===== config.mk =====
export PLATFORM = asap7
export DESIGN_NAME = bitblade_pass_ctrl
export DESIGN_NICKNAME = d
export VERILOG_FILES = /design/src/rtl/bitblade_pass_ctrl.sv
export SDC_FILE = /design/constraint.sdc
export NUM_CORES = 1
export LEC_CHECK = 0
export BUFFER_PORTS_ARGS = -buffer_cell BUFx3_ASAP7_75t_R
export CORE_ASPECT_RATIO = 0.9
export CORE_UTILIZATION = 25
export CORNER = TC
export CTS_BUF_LIST = BUFx16f_ASAP7_75t_R
export DETAILED_ROUTE_END_ITERATION = 16
export PLACE_DENSITY_LB_ADDON = 0.08
export SLEW_MARGIN = 20
export SYNTH_ARGS = -nofsm -noshare
export SYNTH_HDL_FRONTEND = slang
export SYNTH_SLANG_ARGS = --single-unit
export TNS_END_PERCENT = 10

===== constraint.sdc =====
# times in ps, capacitances in fF
create_clock -name clk -period 500 [get_ports clk]
set_clock_uncertainty 20 [all_clocks]
set_input_delay 0 -clock clk [delete_from_list [all_inputs] [get_ports clk]]
set_output_delay 0 -clock clk [all_outputs]
set_load 3 [all_outputs]

===== src/rtl/bitblade_pass_ctrl.sv =====
// bitblade_pass_ctrl: sequences one dot product into 2-bit chunk-pair
// passes (or one XNOR pass) for the BitBlade PE array.
// Ports:
//   clk, rst (sync, active high)
//   start, cfg_* : job request and config, latched when accepted
//   elem_valid / elem_req : operand fetch handshake
//   pe_bin, pe_sign_i, pe_sign_w, i_sel, w_sel, shift_amt : PE controls
//   acc_clr, acc_en, acc_last : accumulator strobes
//   result_valid / result_ready : result handshake, busy : job active
module bitblade_pass_ctrl #(
  parameter int LEN_W = 16,
  parameter int SH_W  = 4
) (
  input  logic             clk,
  input  logic             rst,
  input  logic             start,
  input  logic [1:0]       cfg_iprec,
  input  logic [1:0]       cfg_wprec,
  input  logic             cfg_isigned,
  input  logic             cfg_wsigned,
  input  logic [LEN_W-1:0] cfg_len,
  input  logic             elem_valid,
  input  logic             result_ready,
  output logic             busy,
  output logic             elem_req,
  output logic             pe_bin,
  output logic             pe_sign_i,
  output logic             pe_sign_w,
  output logic [1:0]       i_sel,
  output logic [1:0]       w_sel,
  output logic [SH_W-1:0]  shift_amt,
  output logic             acc_clr,
  output logic             acc_en,
  output logic             acc_last,
  output logic             result_valid
);

  typedef enum logic [1:0] {
    S_IDLE,
    S_CLR,
    S_RUN,
    S_DONE
  } state_e;

  state_e           state_q, state_d;
  logic             bin_q, bin_d;
  logic             isg_q, isg_d;
  logic             wsg_q, wsg_d;
  logic [1:0]       ni_m1_q, ni_m1_d;
  logic [1:0]       nw_m1_q, nw_m1_d;
  logic [LEN_W-1:0] len_q, len_d;
  logic [LEN_W-1:0] cnt_q, cnt_d;
  logic [1:0]       i_q, i_d;
  logic [1:0]       w_q, w_d;
  logic             busy_q, busy_d;
  logic             pe_bin_q, pe_bin_d;
  logic             si_q, si_d;
  logic             sw_q, sw_d;
  logic [SH_W-1:0]  sh_q, sh_d;
  logic             clr_q, clr_d;
  logic             rv_q, rv_d;

  logic             run;
  logic             elem_last;
  logic             last_i;
  logic             last_w;
  logic             job_last;
  logic             active;
  logic             chunked;

  // Index of the most significant 2-bit chunk for a precision code.
  function automatic logic [1:0] top_chunk(input logic [1:0] prec);
    logic [1:0] r;
    case (prec)
      2'b10:   r = 2'd1;
      2'b11:   r = 2'd3;
      default: r = 2'd0;
    endcase
    return r;
  endfunction

  assign run       = (state_q == S_RUN);
  assign elem_last = (cnt_q == len_q - LEN_W'(1));
  assign last_i    = (i_q == ni_m1_q);
  assign last_w    = (w_q == nw_m1_q);
  assign job_last  = elem_last & last_i & last_w;

  // Enables follow elem_valid directly so the consume strobe and the
  // registered chunk controls land in the same cycle.
  assign elem_req  = run & elem_valid;
  assign acc_en    = run & elem_valid;
  assign acc_last  = run & elem_valid & job_last;

  assign busy         = busy_q;
  assign pe_bin       = pe_bin_q;
  assign pe_sign_i    = si_q;
  assign pe_sign_w    = sw_q;
  assign i_sel        = i_q;
  assign w_sel        = w_q;
  assign shift_amt    = sh_q;
  assign acc_clr      = clr_q;
  assign result_valid = rv_q;

  always_comb begin
    state_d = state_q;
    bin_d   = bin_q;
    isg_d   = isg_q;
    wsg_d   = wsg_q;
    ni_m1_d = ni_m1_q;
    nw_m1_d = nw_m1_q;
    len_d   = len_q;
    cnt_d   = cnt_q;
    i_d     = i_q;
    w_d     = w_q;
    unique case (state_q)
      S_IDLE: begin
        if (start) begin
          state_d = S_CLR;
          bin_d   = (cfg_iprec == 2'b00);
          isg_d   = cfg_isigned;
          wsg_d   = cfg_wsigned;
          ni_m1_d = top_chunk(cfg_iprec);
          // Binary mode is a single pass regardless of weight width.
          nw_m1_d = (cfg_iprec == 2'b00) ? 2'd0 : top_chunk(cfg_wprec);
          len_d   = cfg_len;
          cnt_d   = '0;
          i_d     = 2'd0;
          w_d     = 2'd0;
        end
      end
      S_CLR: begin
        state_d = (len_q == '0) ? S_DONE : S_RUN;
      end
      S_RUN: begin
        if (elem_valid) begin
          if (elem_last) begin
            cnt_d = '0;
            if (last_i) begin
              i_d = 2'd0;
              if (last_w) begin
                w_d     = 2'd0;
                state_d = S_DONE;
              end else begin
                w_d = w_q + 2'd1;
              end
            end else begin
              i_d = i_q + 2'd1;
            end
          end else begin
            cnt_d = cnt_q + LEN_W'(1);
          end
        end
      end
      S_DONE: begin
        if (result_ready) begin
          state_d = S_IDLE;
        end
      end
      default: state_d = S_IDLE;
    endcase

    active   = (state_d != S_IDLE);
    chunked  = active & ~bin_d;
    busy_d   = active;
    clr_d    = (state_d == S_CLR);
    rv_d     = (state_d == S_DONE);
    pe_bin_d = active & bin_d;
    si_d     = chunked & isg_d & (i_d == ni_m1_d);
    sw_d     = chunked & wsg_d & (w_d == nw_m1_d);
    sh_d     = chunked ? SH_W'({i_d, 1'b0}) + SH_W'({w_d, 1'b0})
                       : '0;
  end

  always_ff @(posedge clk) begin
    if (rst) begin
      state_q  <= S_IDLE;
      bin_q    <= 1'b0;
      isg_q    <= 1'b0;
      wsg_q    <= 1'b0;
      ni_m1_q  <= 2'd0;
      nw_m1_q  <= 2'd0;
      len_q    <= '0;
      cnt_q    <= '0;
      i_q      <= 2'd0;
      w_q      <= 2'd0;
      busy_q   <= 1'b0;
      pe_bin_q <= 1'b0;
      si_q     <= 1'b0;
      sw_q     <= 1'b0;
      sh_q     <= '0;
      clr_q    <= 1'b0;
      rv_q     <= 1'b0;
    end else begin
      state_q  <= state_d;
      bin_q    <= bin_d;
      isg_q    <= isg_d;
      wsg_q    <= wsg_d;
      ni_m1_q  <= ni_m1_d;
      nw_m1_q  <= nw_m1_d;
      len_q    <= len_d;
      cnt_q    <= cnt_d;
      i_q      <= i_d;
      w_q      <= w_d;
      busy_q   <= busy_d;
      pe_bin_q <= pe_bin_d;
      si_q     <= si_d;
      sw_q     <= sw_d;
      sh_q     <= sh_d;
      clr_q    <= clr_d;
      rv_q     <= rv_d;
    end
  end

endmodule

==> results of run 1 <==
## metal layers
metal	vias to the layer above	part of all wire (%)	track usage, %
M1	1391	-	-
M2	1900	47	13.14
M3	122	44	9.416
M4	40	4.8	1.519
M5	0	4.0	2.016
M6	0	0	0
M7	-	0	0
## path summary, 6_finish.rpt
path	end	start	depth (start not counted)
min reg2reg	bin_q$_SDFF_PP0_	bin_q$_SDFF_PP0_	1
max	shift_amt[2]$_SDFF_PP0_	len_q[4]$_SDFFE_PP0P_	10
min	ni_m1_q[0]$_SDFF_PP0_	cfg_iprec[1]	5
max reg2reg	shift_amt[2]$_SDFF_PP0_	len_q[4]$_SDFFE_PP0P_	10
## state kept, by name, indices dropped and copies added, names as in the netlist, 2 cells and up
register,cells
i_sel,2
len_q,16
shift_amt,3
ni_m1_q,2
nw_m1_q,2
w_sel,2
state_q,2
cnt_q,16
## through the flow
step                      hold WS [ps]  instances  area, um2
after floorplan                -0.5974        356      46.86
after global placement           13.61        483      52.56
after detailed placement         13.56        483      52.56
after CTS                       0.2473        534      57.49
after global routing            0.9022        534      57.49
final                            1.126        534      57.49
## power breakdown
group	switching (mW)	internal (mW)
combinational	0.0443	0.0478
clock	0.0494	0.0703
sequential	0.00812	0.139
## critical path, cell delays in order, from the launching register on
cell and delay (ps):
DFFHQNx1_ASAP7_75t_R 69, AND5x2_ASAP7_75t_R 58, AOI211x1_ASAP7_75t_R 34, OR4x1_ASAP7_75t_R 45, AOI211x1_ASAP7_75t_R 15, AND4x2_ASAP7_75t_R 59
NAND2x1_ASAP7_75t_R 14, OR4x1_ASAP7_75t_R 49, NAND2x1_ASAP7_75t_R 28, FAx1_ASAP7_75t_R 52, NOR2x1_ASAP7_75t_R 16
## cells by family after synthesis
group,Yosys count,synth area share (%)
and+or+nand+nor,152,32.70
other,1,0.09334
xor gates and xnor gates,29,9.956
adders and majority gates,1,0.4356
DFF,54,33.60
buffers and inverters,50,6.098
AOI/OAI and AO/OA,69,17.11
## cell usage in the layout (no fill, tap or decap), types with 7 or more instances in the layout
cell type / synthesis / layout
INVx1_ASAP7_75t_R: 33 / 33
NAND2x1_ASAP7_75t_R: 31 / 31
AND4x2_ASAP7_75t_R: 7 / 7
BUFx2_ASAP7_75t_R: 13 / 44
XNOR2x2_ASAP7_75t_R: 20 / 20
OR2x2_ASAP7_75t_R: 11 / 11
OR3x1_ASAP7_75t_R: 17 / 17
AND2x2_ASAP7_75t_R: 10 / 10
OA21x2_ASAP7_75t_R: 9 / 9
AND3x1_ASAP7_75t_R: 25 / 25
OA211x2_ASAP7_75t_R: 23 / 23
AO21x1_ASAP7_75t_R: 15 / 15
XOR2x2_ASAP7_75t_R: 8 / 8
NOR2x1_ASAP7_75t_R: 20 / 20
DFFHQNx1_ASAP7_75t_R: 54 / 54
AND4x1_ASAP7_75t_R: 11 / 11
BUFx3_ASAP7_75t_R: 2 / 50
## synthesized netlist by cell type, drive strengths merged
library cell / count / area share [%]
INV: 33 / 3.1
NAND2: 31 / 5.8
AND4: 18 / 4.1
TIELO: 1 / 0.093
OA21: 9 / 2.0
OAI21: 6 / 1.5
OA22: 1 / 0.31
AOI21: 6 / 1.5
DFFHQN: 54 / 34
XOR2: 8 / 2.7
XNOR2: 21 / 7.2
NAND3: 5 / 2.3
AO32: 2 / 0.50
OA31: 1 / 0.47
AND2: 11 / 2.2
OR4: 3 / 0.65
BUF: 17 / 3.0
AOI211: 5 / 1.9
OR2: 11 / 2.1
NOR3: 6 / 2.1
OR3: 17 / 3.2
AO31: 1 / 0.50
NOR2: 20 / 3.7
OR5: 1 / 0.25
AND3: 25 / 4.7
AND5: 4 / 1.7
FA: 1 / 0.44
OA211: 23 / 5.7
AO21: 15 / 2.8
## timing repair
| action | in CTS | in global routing |
|---|---|---|
| hold buffers | 44 | 0 |
| setup buffers | 0 | 0 |
| hold endpoints to repair | 30 | 0 |
## area by class of cell
cell class,instances,area (um2),area share (%)
Multi-Input combinational cell,251,28.21,49.07
Tie cell,1,0.04374,0.07608
Sequential cell,54,15.75,27.39
Tap cell,94,2.741,4.768
Clock inverter,2,0.1166,0.2029
Timing Repair Buffer,94,7.582,13.19
Inverter,33,1.443,2.511
Clock buffer,5,1.604,2.790
==> run_summary.xml, run 1 <==
<?xml version="1.0" encoding="UTF-8"?>
<metrics>
  <group name="synthesis">
    <metric name="ys_seq_area_share" unit="%">33.60</metric>
    <metric name="synth.cell_area" unit="um2">46.86</metric>
    <metric name="syn_nets" unit="">384</metric>
    <metric name="ys_warn_count" unit="">1</metric>
    <metric name="ys_ff_latch" unit="">54</metric>
    <metric name="yosysUniqueCellTypes" unit="">36</metric>
    <metric name="cells_after_synth" unit="">356</metric>
    <metric name="synth.avg_cell_area" unit="um2">0.1316</metric>
  </group>
  <group name="power_and_ir_drop">
    <metric name="power" unit="mW">0.3588</metric>
    <metric name="ir_drop" unit="mV">1.837</metric>
    <metric name="leakagePower" unit="nW">50.28</metric>
    <metric name="power_density" unit="nW/um2">6242</metric>
  </group>
  <group name="placement">
    <metric name="finalWeightedCongestion" unit="">0.5425</metric>
    <metric name="buffer_ports.inserted" unit="">42</metric>
    <metric name="dp_worst_setup_slack" unit="ps">20.14</metric>
    <metric name="post-dp-hpwl" unit="um">776.6</metric>
  </group>
  <group name="run_status">
    <metric name="status" unit="">finished, final reports clean</metric>
  </group>
  <group name="floorplanning">
    <metric name="core_area" unit="um2">182.3</metric>
    <metric name="fp.dieArea" unit="um2">246.3</metric>
    <metric name="die_extent_in_x" unit="um">16.43</metric>
    <metric name="effective_utilization_at_floorplan" unit="%">25.71</metric>
    <metric name="die_h" unit="um">14.99</metric>
    <metric name="top_level_ports" unit="">44</metric>
    <metric name="num_rows" unit="">47</metric>
  </group>
  <group name="detailed_routing">
    <metric name="drt-initial-drc-count" unit="">86</metric>
    <metric name="vias" unit="">3453</metric>
    <metric name="drcViolationCount" unit="">0</metric>
    <metric name="route.layer.m2.wl" unit="um">498</metric>
    <metric name="wl_per_cell" unit="um">1.966</metric>
    <metric name="vias_per_cell" unit="">6.466</metric>
    <metric name="route.antenna.remaining_nets" unit="">0</metric>
    <metric name="m4_routed_wl" unit="um">50</metric>
    <metric name="totalWireLength" unit="mm">1.050</metric>
    <metric name="dr.pass1.iters" unit="">3</metric>
    <metric name="route.m3.wl" unit="um">460</metric>
  </group>
  <group name="worst_setup_path">
    <metric name="worstPathMaxFanout" unit="">11</metric>
    <metric name="critPathKind" unit="">flip-flop to flip-flop</metric>
    <metric name="startpoint_type" unit="">flip-flop</metric>
    <metric name="cp.arrival" unit="ps">486</metric>
    <metric name="crit_path_end_kind" unit="">flip-flop</metric>
    <metric name="r2r_slack" unit="ps">24</metric>
    <metric name="cp.required" unit="ps">509</metric>
  </group>
  <group name="clock_network">
    <metric name="ctsRootBufferMaster" unit="">BUFx16f_ASAP7_75t_R</metric>
    <metric name="tritoncts_clock_tree" unit="">built</metric>
    <metric name="h_tree_levels" unit="">2</metric>
    <metric name="post_cts_resize_count" unit="">0</metric>
    <metric name="cts_num_sinks" unit="">54</metric>
    <metric name="clockBufferDepth" unit="">2</metric>
    <metric name="num_cts_buffers" unit="">5</metric>
    <metric name="path_clk_slew" unit="ps">14</metric>
    <metric name="worstSkewPairLatency" unit="ps">43</metric>
  </group>
  <group name="sta">
    <metric name="report.final.slew_viol_count" unit="">0</metric>
    <metric name="finalWorstPathRequiredPeriod" unit="ps">476.4</metric>
    <metric name="setup_violations" unit="">0</metric>
    <metric name="max_freq" unit="MHz">2099</metric>
    <metric name="timing.final.ws_setup" unit="ps">23.58</metric>
    <metric name="worst_slew_pin_slew" unit="ps">151.4</metric>
    <metric name="timing.setup.tns" unit="ps">0</metric>
    <metric name="post-route-period-util" unit="%">95.28</metric>
    <metric name="final-hold-violation-count" unit="">0</metric>
    <metric name="slew_headroom" unit="%">52.67</metric>
    <metric name="grt_setup_unrepaired" unit="">false</metric>
  </group>
  <group name="global_route">
    <metric name="grtUsageTotal" unit="%">5.314</metric>
    <metric name="grt_max_degree" unit="">44</metric>
    <metric name="vias_in_the_first_global_route" unit="">3250</metric>
    <metric name="first_pass_grt_wire_length" unit="mm">1.623</metric>
    <metric name="grt_overflow" unit="">0</metric>
  </group>
  <group name="finish">
    <metric name="antennaDiodeCount" unit="">0</metric>
    <metric name="area_growth" unit="%">22.68</metric>
    <metric name="drive_above_1_share" unit="%">44.77</metric>
    <metric name="nets" unit="">468</metric>
    <metric name="fillerInstances" unit="">876</metric>
    <metric name="core_utilization_of_the_finished_layout" unit="%">31.54</metric>
  </group>
  <group name="min_path">
    <metric name="hp-class" unit="">input port to flip-flop</metric>
  </group>
  <group name="flow_run">
    <metric name="maxCapViolCount" unit="">0</metric>
  </group>
</metrics>
(Power assumes the default switching activity.)
==> inputs of run 2 (changes only) <==
--- a/config.mk
+++ b/config.mk
@@ -12,7 +12,7 @@
 export CTS_BUF_LIST = BUFx16f_ASAP7_75t_R
 export DETAILED_ROUTE_END_ITERATION = 16
 export PLACE_DENSITY_LB_ADDON = 0.08
-export SLEW_MARGIN = 20
+export SLEW_MARGIN = 30
 export SYNTH_ARGS = -nofsm -noshare
 export SYNTH_HDL_FRONTEND = slang
 export SYNTH_SLANG_ARGS = --single-unit
==> constraint.sdc (replaced) <==
# times in ps, capacitances in fF
create_clock -name clk -period 400 [get_ports clk]
set_clock_uncertainty 20 [all_clocks]
set_input_delay 0 -clock clk [delete_from_list [all_inputs] [get_ports clk]]
set_output_delay 0 -clock clk [all_outputs]
set_load 1 [all_outputs]
==> run 2 against run 1 <==
The flow now finishes with violations (setup timing); non-clock buffer count grew 62; via count grew 6.3%; sequential share of layout area shrank 2.6 points; combinational power grew 53%; clock power grew 25%; worst setup slack lost 66 ps; first-iteration DRC count shrank 7.0%; maximum frequency grew 7.8%; count of clock-buffer cells in the layout is the same; worst hold slack gained 0.26 ps; critical path type unchanged; critical endpoint unchanged; highest routed layer unchanged.
==> run_summary.xml, run 2 (same netlist as run 1, synthesis figures left out) <==
<?xml version="1.0" encoding="UTF-8"?>
<metrics>
  <group name="sta">
    <metric name="timing.setup.tns" unit="ps">-523.0</metric>
    <metric name="slew_headroom" unit="%">51.57</metric>
    <metric name="setup_violations" unit="">22</metric>
    <metric name="final-hold-violation-count" unit="">0</metric>
    <metric name="post-route-period-util" unit="%">110.5</metric>
    <metric name="report.final.slew_viol_count" unit="">0</metric>
    <metric name="worst_hold_slack" unit="ps">1.381</metric>
    <metric name="worst_slew_pin_slew" unit="ps">155.0</metric>
    <metric name="max_freq" unit="MHz">2262</metric>
    <metric name="finalWorstPathRequiredPeriod" unit="ps">442.1</metric>
    <metric name="grt_setup_unrepaired" unit="">true</metric>
    <metric name="timing.final.ws_setup" unit="ps">-42.13</metric>
  </group>
  <group name="detailed_routing">
    <metric name="drcViolationCount" unit="">0</metric>
    <metric name="m4_routed_wl" unit="um">58</metric>
    <metric name="totalWireLength" unit="mm">1.102</metric>
    <metric name="vias_per_cell" unit="">6.151</metric>
    <metric name="route.m3.wl" unit="um">487</metric>
    <metric name="drt-initial-drc-count" unit="">80</metric>
    <metric name="wl_per_cell" unit="um">1.846</metric>
    <metric name="dr.pass1.iters" unit="">4</metric>
    <metric name="route.layer.m2.wl" unit="um">521</metric>
    <metric name="route.antenna.remaining_nets" unit="">0</metric>
    <metric name="vias" unit="">3672</metric>
  </group>
  <group name="worst_setup_path">
    <metric name="r2r_slack" unit="ps">-42</metric>
    <metric name="crit_path_end_kind" unit="">flip-flop</metric>
    <metric name="cp.arrival" unit="ps">451</metric>
    <metric name="reg2reg_from" unit="">len_q[4]$_SDFFE_PP0P_</metric>
    <metric name="worstPathMaxFanout" unit="">5</metric>
    <metric name="rr_worst_depth" unit="">12</metric>
    <metric name="startpoint_type" unit="">flip-flop</metric>
    <metric name="cp.required" unit="ps">409</metric>
    <metric name="critPathKind" unit="">flip-flop to flip-flop</metric>
    <metric name="worst_r2r_endpoint" unit="">shift_amt[2]$_SDFF_PP0_</metric>
  </group>
  <group name="floorplanning">
    <metric name="num_rows" unit="">47</metric>
    <metric name="core_area" unit="um2">182.3</metric>
    <metric name="effective_utilization_at_floorplan" unit="%">25.71</metric>
    <metric name="fp.dieArea" unit="um2">246.3</metric>
    <metric name="die_h" unit="um">14.99</metric>
    <metric name="die_extent_in_x" unit="um">16.43</metric>
    <metric name="top_level_ports" unit="">44</metric>
  </group>
  <group name="power_and_ir_drop">
    <metric name="p_switching" unit="mW">0.1311</metric>
    <metric name="fraction_of_power_consumed_by_the_clock_network" unit="%">31.7</metric>
    <metric name="internal-power" unit="mW">0.3400</metric>
    <metric name="power_share_of_the_sequential_group" unit="%">38.4</metric>
    <metric name="fraction_of_power_spent_switching_nets" unit="%">27.82</metric>
    <metric name="comb_power_share" unit="%">29.9</metric>
    <metric name="power" unit="mW">0.4711</metric>
    <metric name="ir_drop" unit="mV">2.337</metric>
    <metric name="power_density" unit="nW/um2">7431</metric>
    <metric name="leakagePower" unit="nW">61.21</metric>
  </group>
  <group name="min_path">
    <metric name="worst_hold_startpoint" unit="">cfg_len[15]</metric>
    <metric name="min_path_cells" unit="">4</metric>
    <metric name="hp-class" unit="">input port to flip-flop</metric>
    <metric name="whs_endpoint" unit="">len_q[15]$_SDFFE_PP0P_</metric>
  </group>
  <group name="flow_run">
    <metric name="maxCapViolCount" unit="">0</metric>
  </group>
  <group name="global_route">
    <metric name="grtUsageTotal" unit="%">5.665</metric>
    <metric name="first_pass_grt_wire_length" unit="mm">1.757</metric>
    <metric name="grt_overflow" unit="">0</metric>
    <metric name="vias_in_the_first_global_route" unit="">3595</metric>
    <metric name="grt_max_degree" unit="">44</metric>
  </group>
  <group name="clock_network">
    <metric name="cts_num_sinks" unit="">54</metric>
    <metric name="clockBufferDepth" unit="">2</metric>
    <metric name="tritoncts_clock_tree" unit="">built</metric>
    <metric name="h_tree_levels" unit="">2</metric>
    <metric name="worstSkewPairLatency" unit="ps">43</metric>
    <metric name="ctsRootBufferMaster" unit="">BUFx16f_ASAP7_75t_R</metric>
    <metric name="num_cts_buffers" unit="">5</metric>
    <metric name="path_clk_slew" unit="ps">14</metric>
  </group>
  <group name="placement">
    <metric name="finalWeightedCongestion" unit="">0.5346</metric>
    <metric name="dp_worst_setup_slack" unit="ps">-50.98</metric>
    <metric name="post-dp-hpwl" unit="um">825.9</metric>
    <metric name="buffer_ports.inserted" unit="">42</metric>
  </group>
  <group name="finish">
    <metric name="layout.cells.most_common_list" unit="">104 x BUFx3_ASAP7_75t_R, 54 x DFFHQNx1_ASAP7_75t_R, 47 x BUFx2_ASAP7_75t_R, 33 x INVx1_ASAP7_75t_R, 31 x NAND2x1_ASAP7_75t_R</metric>
    <metric name="nets" unit="">531</metric>
    <metric name="layout_commonest_cell" unit="">BUFx3_ASAP7_75t_R</metric>
    <metric name="core_utilization_of_the_finished_layout" unit="%">34.78</metric>
    <metric name="fillerInstances" unit="">908</metric>
    <metric name="drive_above_1_share" unit="%">51.69</metric>
    <metric name="area_growth" unit="%">35.28</metric>
    <metric name="antennaDiodeCount" unit="">0</metric>
  </group>
  <group name="run_status">
    <metric name="violations" unit="">setup timing</metric>
    <metric name="status" unit="">finished, violations left</metric>
  </group>
</metrics>
[run 2: metal layers]
layer  share of wire [%]  global-route usage [%]
M2                    47                   14.20
M3                    44                   10.27
M4                   5.3                   1.583
M5                   3.1                   1.653
M6                     0                       0
M7                     0                       0
[run 2: cell type report]
cell class	instances	area [um2]	share of cell area [%]
multi-input combinational	252	28.43	44.85
sequential	54	15.75	24.84
timing repair buffer	156	13.25	20.91
tap	94	2.741	4.324
clock buffer	5	1.604	2.530
inverter	33	1.443	2.277
clock inverter	2	0.1312	0.2070
tie	1	0.04374	0.06900
[run 2: worst max-delay path, cell delays in order (launching register included)]
cell                  delay (ps)
DFFHQNx1_ASAP7_75t_R          64
BUFx3_ASAP7_75t_R             27
XNOR2x2_ASAP7_75t_R           29
XNOR2x2_ASAP7_75t_R           35
OR4x1_ASAP7_75t_R             35
AOI211x1_ASAP7_75t_R          20
AND4x2_ASAP7_75t_R            50
BUFx6f_ASAP7_75t_R            23
AO31x2_ASAP7_75t_R            21
AO21x1_ASAP7_75t_R            20
NAND2x1_ASAP7_75t_R           15
FAx1_ASAP7_75t_R              51
NOR2x1_ASAP7_75t_R            15
[run 2: worst max path at each step]
stage	start	end	slack, ps
3_3_place_gp	len_q[4]$_SDFFE_PP0P_	shift_amt[2]$_SDFF_PP0_	-47
4_1_cts	len_q[4]$_SDFFE_PP0P_	shift_amt[2]$_SDFF_PP0_	-40
6_report	len_q[4]$_SDFFE_PP0P_	shift_amt[2]$_SDFF_PP0_	-42
5_1_grt	len_q[4]$_SDFFE_PP0P_	shift_amt[2]$_SDFF_PP0_	-57
3_5_place_dp	len_q[4]$_SDFFE_PP0P_	shift_amt[2]$_SDFF_PP0_	-51
2_1_floorplan	len_q[2]$_SDFFE_PP0P_	shift_amt[2]$_SDFF_PP0_	-48
[run 2: repair_timing]
| action | CTS | global route |
|---|---|---|
| gates cloned | 1 | 0 |
| hold buffers | 47 | 0 |
| setup buffers | 5 | 0 |
| resized for setup | 4 | 0 |
| endpoints found under the setup margin | 23 | 24 |
| hold endpoints to repair | 31 | 0 |
| pin swaps | 15 | 2 |
[run 2: stage by stage]
stage                     instance area [um2]  std cells
after global placement                  57.40        537
final                                   63.39        597
after global routing                    63.39        597
after detailed placement                57.40        537
after floorplan                         46.86        356
after CTS                               63.39        597
[run 2: power by group through the flow]
stage | clock network [mW] | registers (mW) | logic (mW)
floorplan | 0 | 0.186 | 0.0894
global placement | 0 | 0.185 | 0.127
detailed placement | 0 | 0.185 | 0.127
CTS | 0.153 | 0.181 | 0.141
global route | 0.159 | 0.181 | 0.148
finish | 0.150 | 0.181 | 0.141
==> inputs of run 3 (changes only) <==
--- a/config.mk
+++ b/config.mk
@@ -6,6 +6,8 @@
 export NUM_CORES = 1
 export LEC_CHECK = 0
 export BUFFER_PORTS_ARGS = -buffer_cell BUFx3_ASAP7_75t_R
+export CELL_PAD_IN_SITES_DETAIL_PLACEMENT = 1
+export CELL_PAD_IN_SITES_GLOBAL_PLACEMENT = 1
 export CORE_ASPECT_RATIO = 0.9
 export CORE_UTILIZATION = 25
 export CORNER = TC
==> run 3 against run 2 <==
The run still ends with setup timing unresolved; clock power grew 3%; sequential share of layout area shrank 0.13 points; combinational power is essentially flat; non-clock buffer count grew 1; die area is the same; first-iteration DRC count shrank 18%; sequential cell count is the same; core utilization grew 0.18 points; maximum frequency grew 0.32%; critical endpoint unchanged.
==> run_summary.xml, run 3 (same netlist as run 1, synthesis figures left out) <==
<?xml version="1.0" encoding="UTF-8"?>
<metrics>
  <group name="run_status">
    <metric name="status" unit="">finished, violations left</metric>
    <metric name="violations" unit="">setup timing</metric>
  </group>
  <group name="worst_setup_path">
    <metric name="startpoint_type" unit="">flip-flop</metric>
    <metric name="cp.arrival" unit="ps">450</metric>
    <metric name="worstPathMaxFanout" unit="">5</metric>
    <metric name="cp.required" unit="ps">410</metric>
    <metric name="critPathKind" unit="">flip-flop to flip-flop</metric>
    <metric name="crit_path_end_kind" unit="">flip-flop</metric>
  </group>
  <group name="floorplanning">
    <metric name="die_h" unit="um">14.99</metric>
    <metric name="effective_utilization_at_floorplan" unit="%">25.71</metric>
    <metric name="num_rows" unit="">47</metric>
    <metric name="core_area" unit="um2">182.3</metric>
    <metric name="die_extent_in_x" unit="um">16.43</metric>
    <metric name="top_level_ports" unit="">44</metric>
    <metric name="fp.dieArea" unit="um2">246.3</metric>
  </group>
  <group name="sta">
    <metric name="grt_setup_unrepaired" unit="">true</metric>
    <metric name="worst_slew_pin_slew" unit="ps">142.0</metric>
    <metric name="final-hold-violation-count" unit="">0</metric>
    <metric name="setup_violations" unit="">23</metric>
    <metric name="slew_headroom" unit="%">55.63</metric>
    <metric name="max_freq" unit="MHz">2269</metric>
    <metric name="timing.final.ws_setup" unit="ps">-40.71</metric>
    <metric name="worst_hold_slack" unit="ps">1.885</metric>
    <metric name="finalWorstPathRequiredPeriod" unit="ps">440.7</metric>
    <metric name="report.final.slew_viol_count" unit="">0</metric>
    <metric name="post-route-period-util" unit="%">110.2</metric>
  </group>
  <group name="placement">
    <metric name="post-dp-hpwl" unit="um">872.6</metric>
    <metric name="buffer_ports.inserted" unit="">42</metric>
    <metric name="place_area" unit="um2">57.08</metric>
    <metric name="numPlacedInstances" unit="">534</metric>
    <metric name="dp_worst_setup_slack" unit="ps">-52.80</metric>
    <metric name="finalWeightedCongestion" unit="">0.5242</metric>
  </group>
  <group name="clock_network">
    <metric name="tritoncts_clock_tree" unit="">built</metric>
    <metric name="cts_num_sinks" unit="">54</metric>
    <metric name="num_cts_buffers" unit="">5</metric>
    <metric name="path_clk_slew" unit="ps">13</metric>
    <metric name="ctsRootBufferMaster" unit="">BUFx16f_ASAP7_75t_R</metric>
    <metric name="worstSkewPairLatency" unit="ps">43</metric>
    <metric name="clockBufferDepth" unit="">2</metric>
    <metric name="h_tree_levels" unit="">2</metric>
  </group>
  <group name="finish">
    <metric name="fin_area" unit="um2">63.71</metric>
    <metric name="antennaDiodeCount" unit="">0</metric>
    <metric name="layout.cells.most_common_list" unit="">103 x BUFx3_ASAP7_75t_R, 54 x DFFHQNx1_ASAP7_75t_R, 49 x BUFx2_ASAP7_75t_R, 33 x INVx1_ASAP7_75t_R, 31 x NAND2x1_ASAP7_75t_R</metric>
    <metric name="core_utilization_of_the_finished_layout" unit="%">34.95</metric>
    <metric name="drive_above_1_share" unit="%">52.08</metric>
    <metric name="layout_commonest_cell" unit="">BUFx3_ASAP7_75t_R</metric>
    <metric name="area_growth" unit="%">35.97</metric>
    <metric name="nets" unit="">532</metric>
    <metric name="fillerInstances" unit="">1098</metric>
    <metric name="post_layout_nonfiller_instances" unit="">599</metric>
  </group>
  <group name="detailed_routing">
    <metric name="route.antenna.remaining_nets" unit="">0</metric>
    <metric name="vias_per_cell" unit="">6.175</metric>
    <metric name="vias" unit="">3699</metric>
    <metric name="totalWireLength" unit="mm">1.161</metric>
    <metric name="drcViolationCount" unit="">0</metric>
    <metric name="wl_per_cell" unit="um">1.938</metric>
    <metric name="dr.pass1.iters" unit="">5</metric>
    <metric name="drt-initial-drc-count" unit="">66</metric>
  </group>
  <group name="power_and_ir_drop">
    <metric name="ir_drop" unit="mV">2.442</metric>
    <metric name="power_density" unit="nW/um2">7479</metric>
    <metric name="leakagePower" unit="nW">61.23</metric>
  </group>
  <group name="global_route">
    <metric name="first_pass_grt_wire_length" unit="mm">1.858</metric>
    <metric name="grt_max_degree" unit="">44</metric>
    <metric name="grtUsageTotal" unit="%">5.969</metric>
    <metric name="grt_overflow" unit="">0</metric>
    <metric name="vias_in_the_first_global_route" unit="">3734</metric>
  </group>
  <group name="flow_run">
    <metric name="maxCapViolCount" unit="">0</metric>
  </group>
  <group name="min_path">
    <metric name="hp-class" unit="">input port to flip-flop</metric>
  </group>
</metrics>
run 3: cell count changes in the layout (fill, tap and decap cells not counted), sizes merged:
cell	change
BUF	+1
INV	+1
run 3: path summary, 6_finish.rpt:
path | startpoint | slack, ps | to | cells after the start
worst max-delay path | len_q[3]$_SDFFE_PP0P_ | -41 | shift_amt[2]$_SDFF_PP0_ | 11
worst min-delay path | cfg_len[15] | 2 | len_q[15]$_SDFFE_PP0P_ | 4
worst max register to register | len_q[3]$_SDFFE_PP0P_ | -41 | shift_amt[2]$_SDFF_PP0_ | 11
worst min register to register | cnt_q[12]$_SDFFE_PP0P_ | 52 | cnt_q[12]$_SDFFE_PP0P_ | 2
run 3: per-stage QoR:
stage / power (mW) / setup TNS [ps]
floorplan: 0.2754 / -159.7
global placement: 0.3116 / -623.9
detailed placement: 0.3115 / -704.1
CTS: 0.4807 / -398.8
global route: 0.4912 / -772.7
finish: 0.4765 / -475.0
run 3: what timing repair did:
action | in CTS | in global routing
endpoints found under the setup margin | 26 | 25
resized for setup | 3 | 2
setup buffers | 7 | 0
hold buffers | 49 | 0
hold endpoints to repair | 31 | 0
pin swaps | 24 | 12
gates cloned | 1 | 0
run 3: final cells by class:
type                    count  area, um2  share of cell area [%]
tie cells                   1    0.04374                 0.06865
multi-input cells         252      28.61                   44.90
clock buffers               5      1.604                   2.517
inverters                  33      1.443                   2.265
repair buffers            157      13.31                   20.89
clock inverters             3     0.2187                  0.3432
well taps                  94      2.741                   4.302
flip-flops and latches     54      15.75                   24.71
run 3: per-layer routing:
metal  global-route usage [%]  share of wire, %  wire [um]
M2                      14.73                48        554
M3                      11.11                45        524
M4                      1.535               3.6         42
M5                      1.735               3.4         40
M6                          0                 0          0
M7                          0                 0          0
run 3: worst max-delay path, stage by stage (launching register included):
cell and delay [ps]:
DFFHQNx1_ASAP7_75t_R 63, AND4x2_ASAP7_75t_R 50, XNOR2x2_ASAP7_75t_R 41, OR4x1_ASAP7_75t_R 35, AOI211x1_ASAP7_75t_R 20, AND4x2_ASAP7_75t_R 51
BUFx6f_ASAP7_75t_R 23, AO31x2_ASAP7_75t_R 21, AO21x1_ASAP7_75t_R 20, NAND2x1_ASAP7_75t_R 15, FAx1_ASAP7_75t_R 51, NOR2x1_ASAP7_75t_R 15
run 3: power breakdown:
group          switching, mW  internal, mW
Sequential           0.00752         0.173
Clock                 0.0642        0.0894
Combinational         0.0634        0.0785
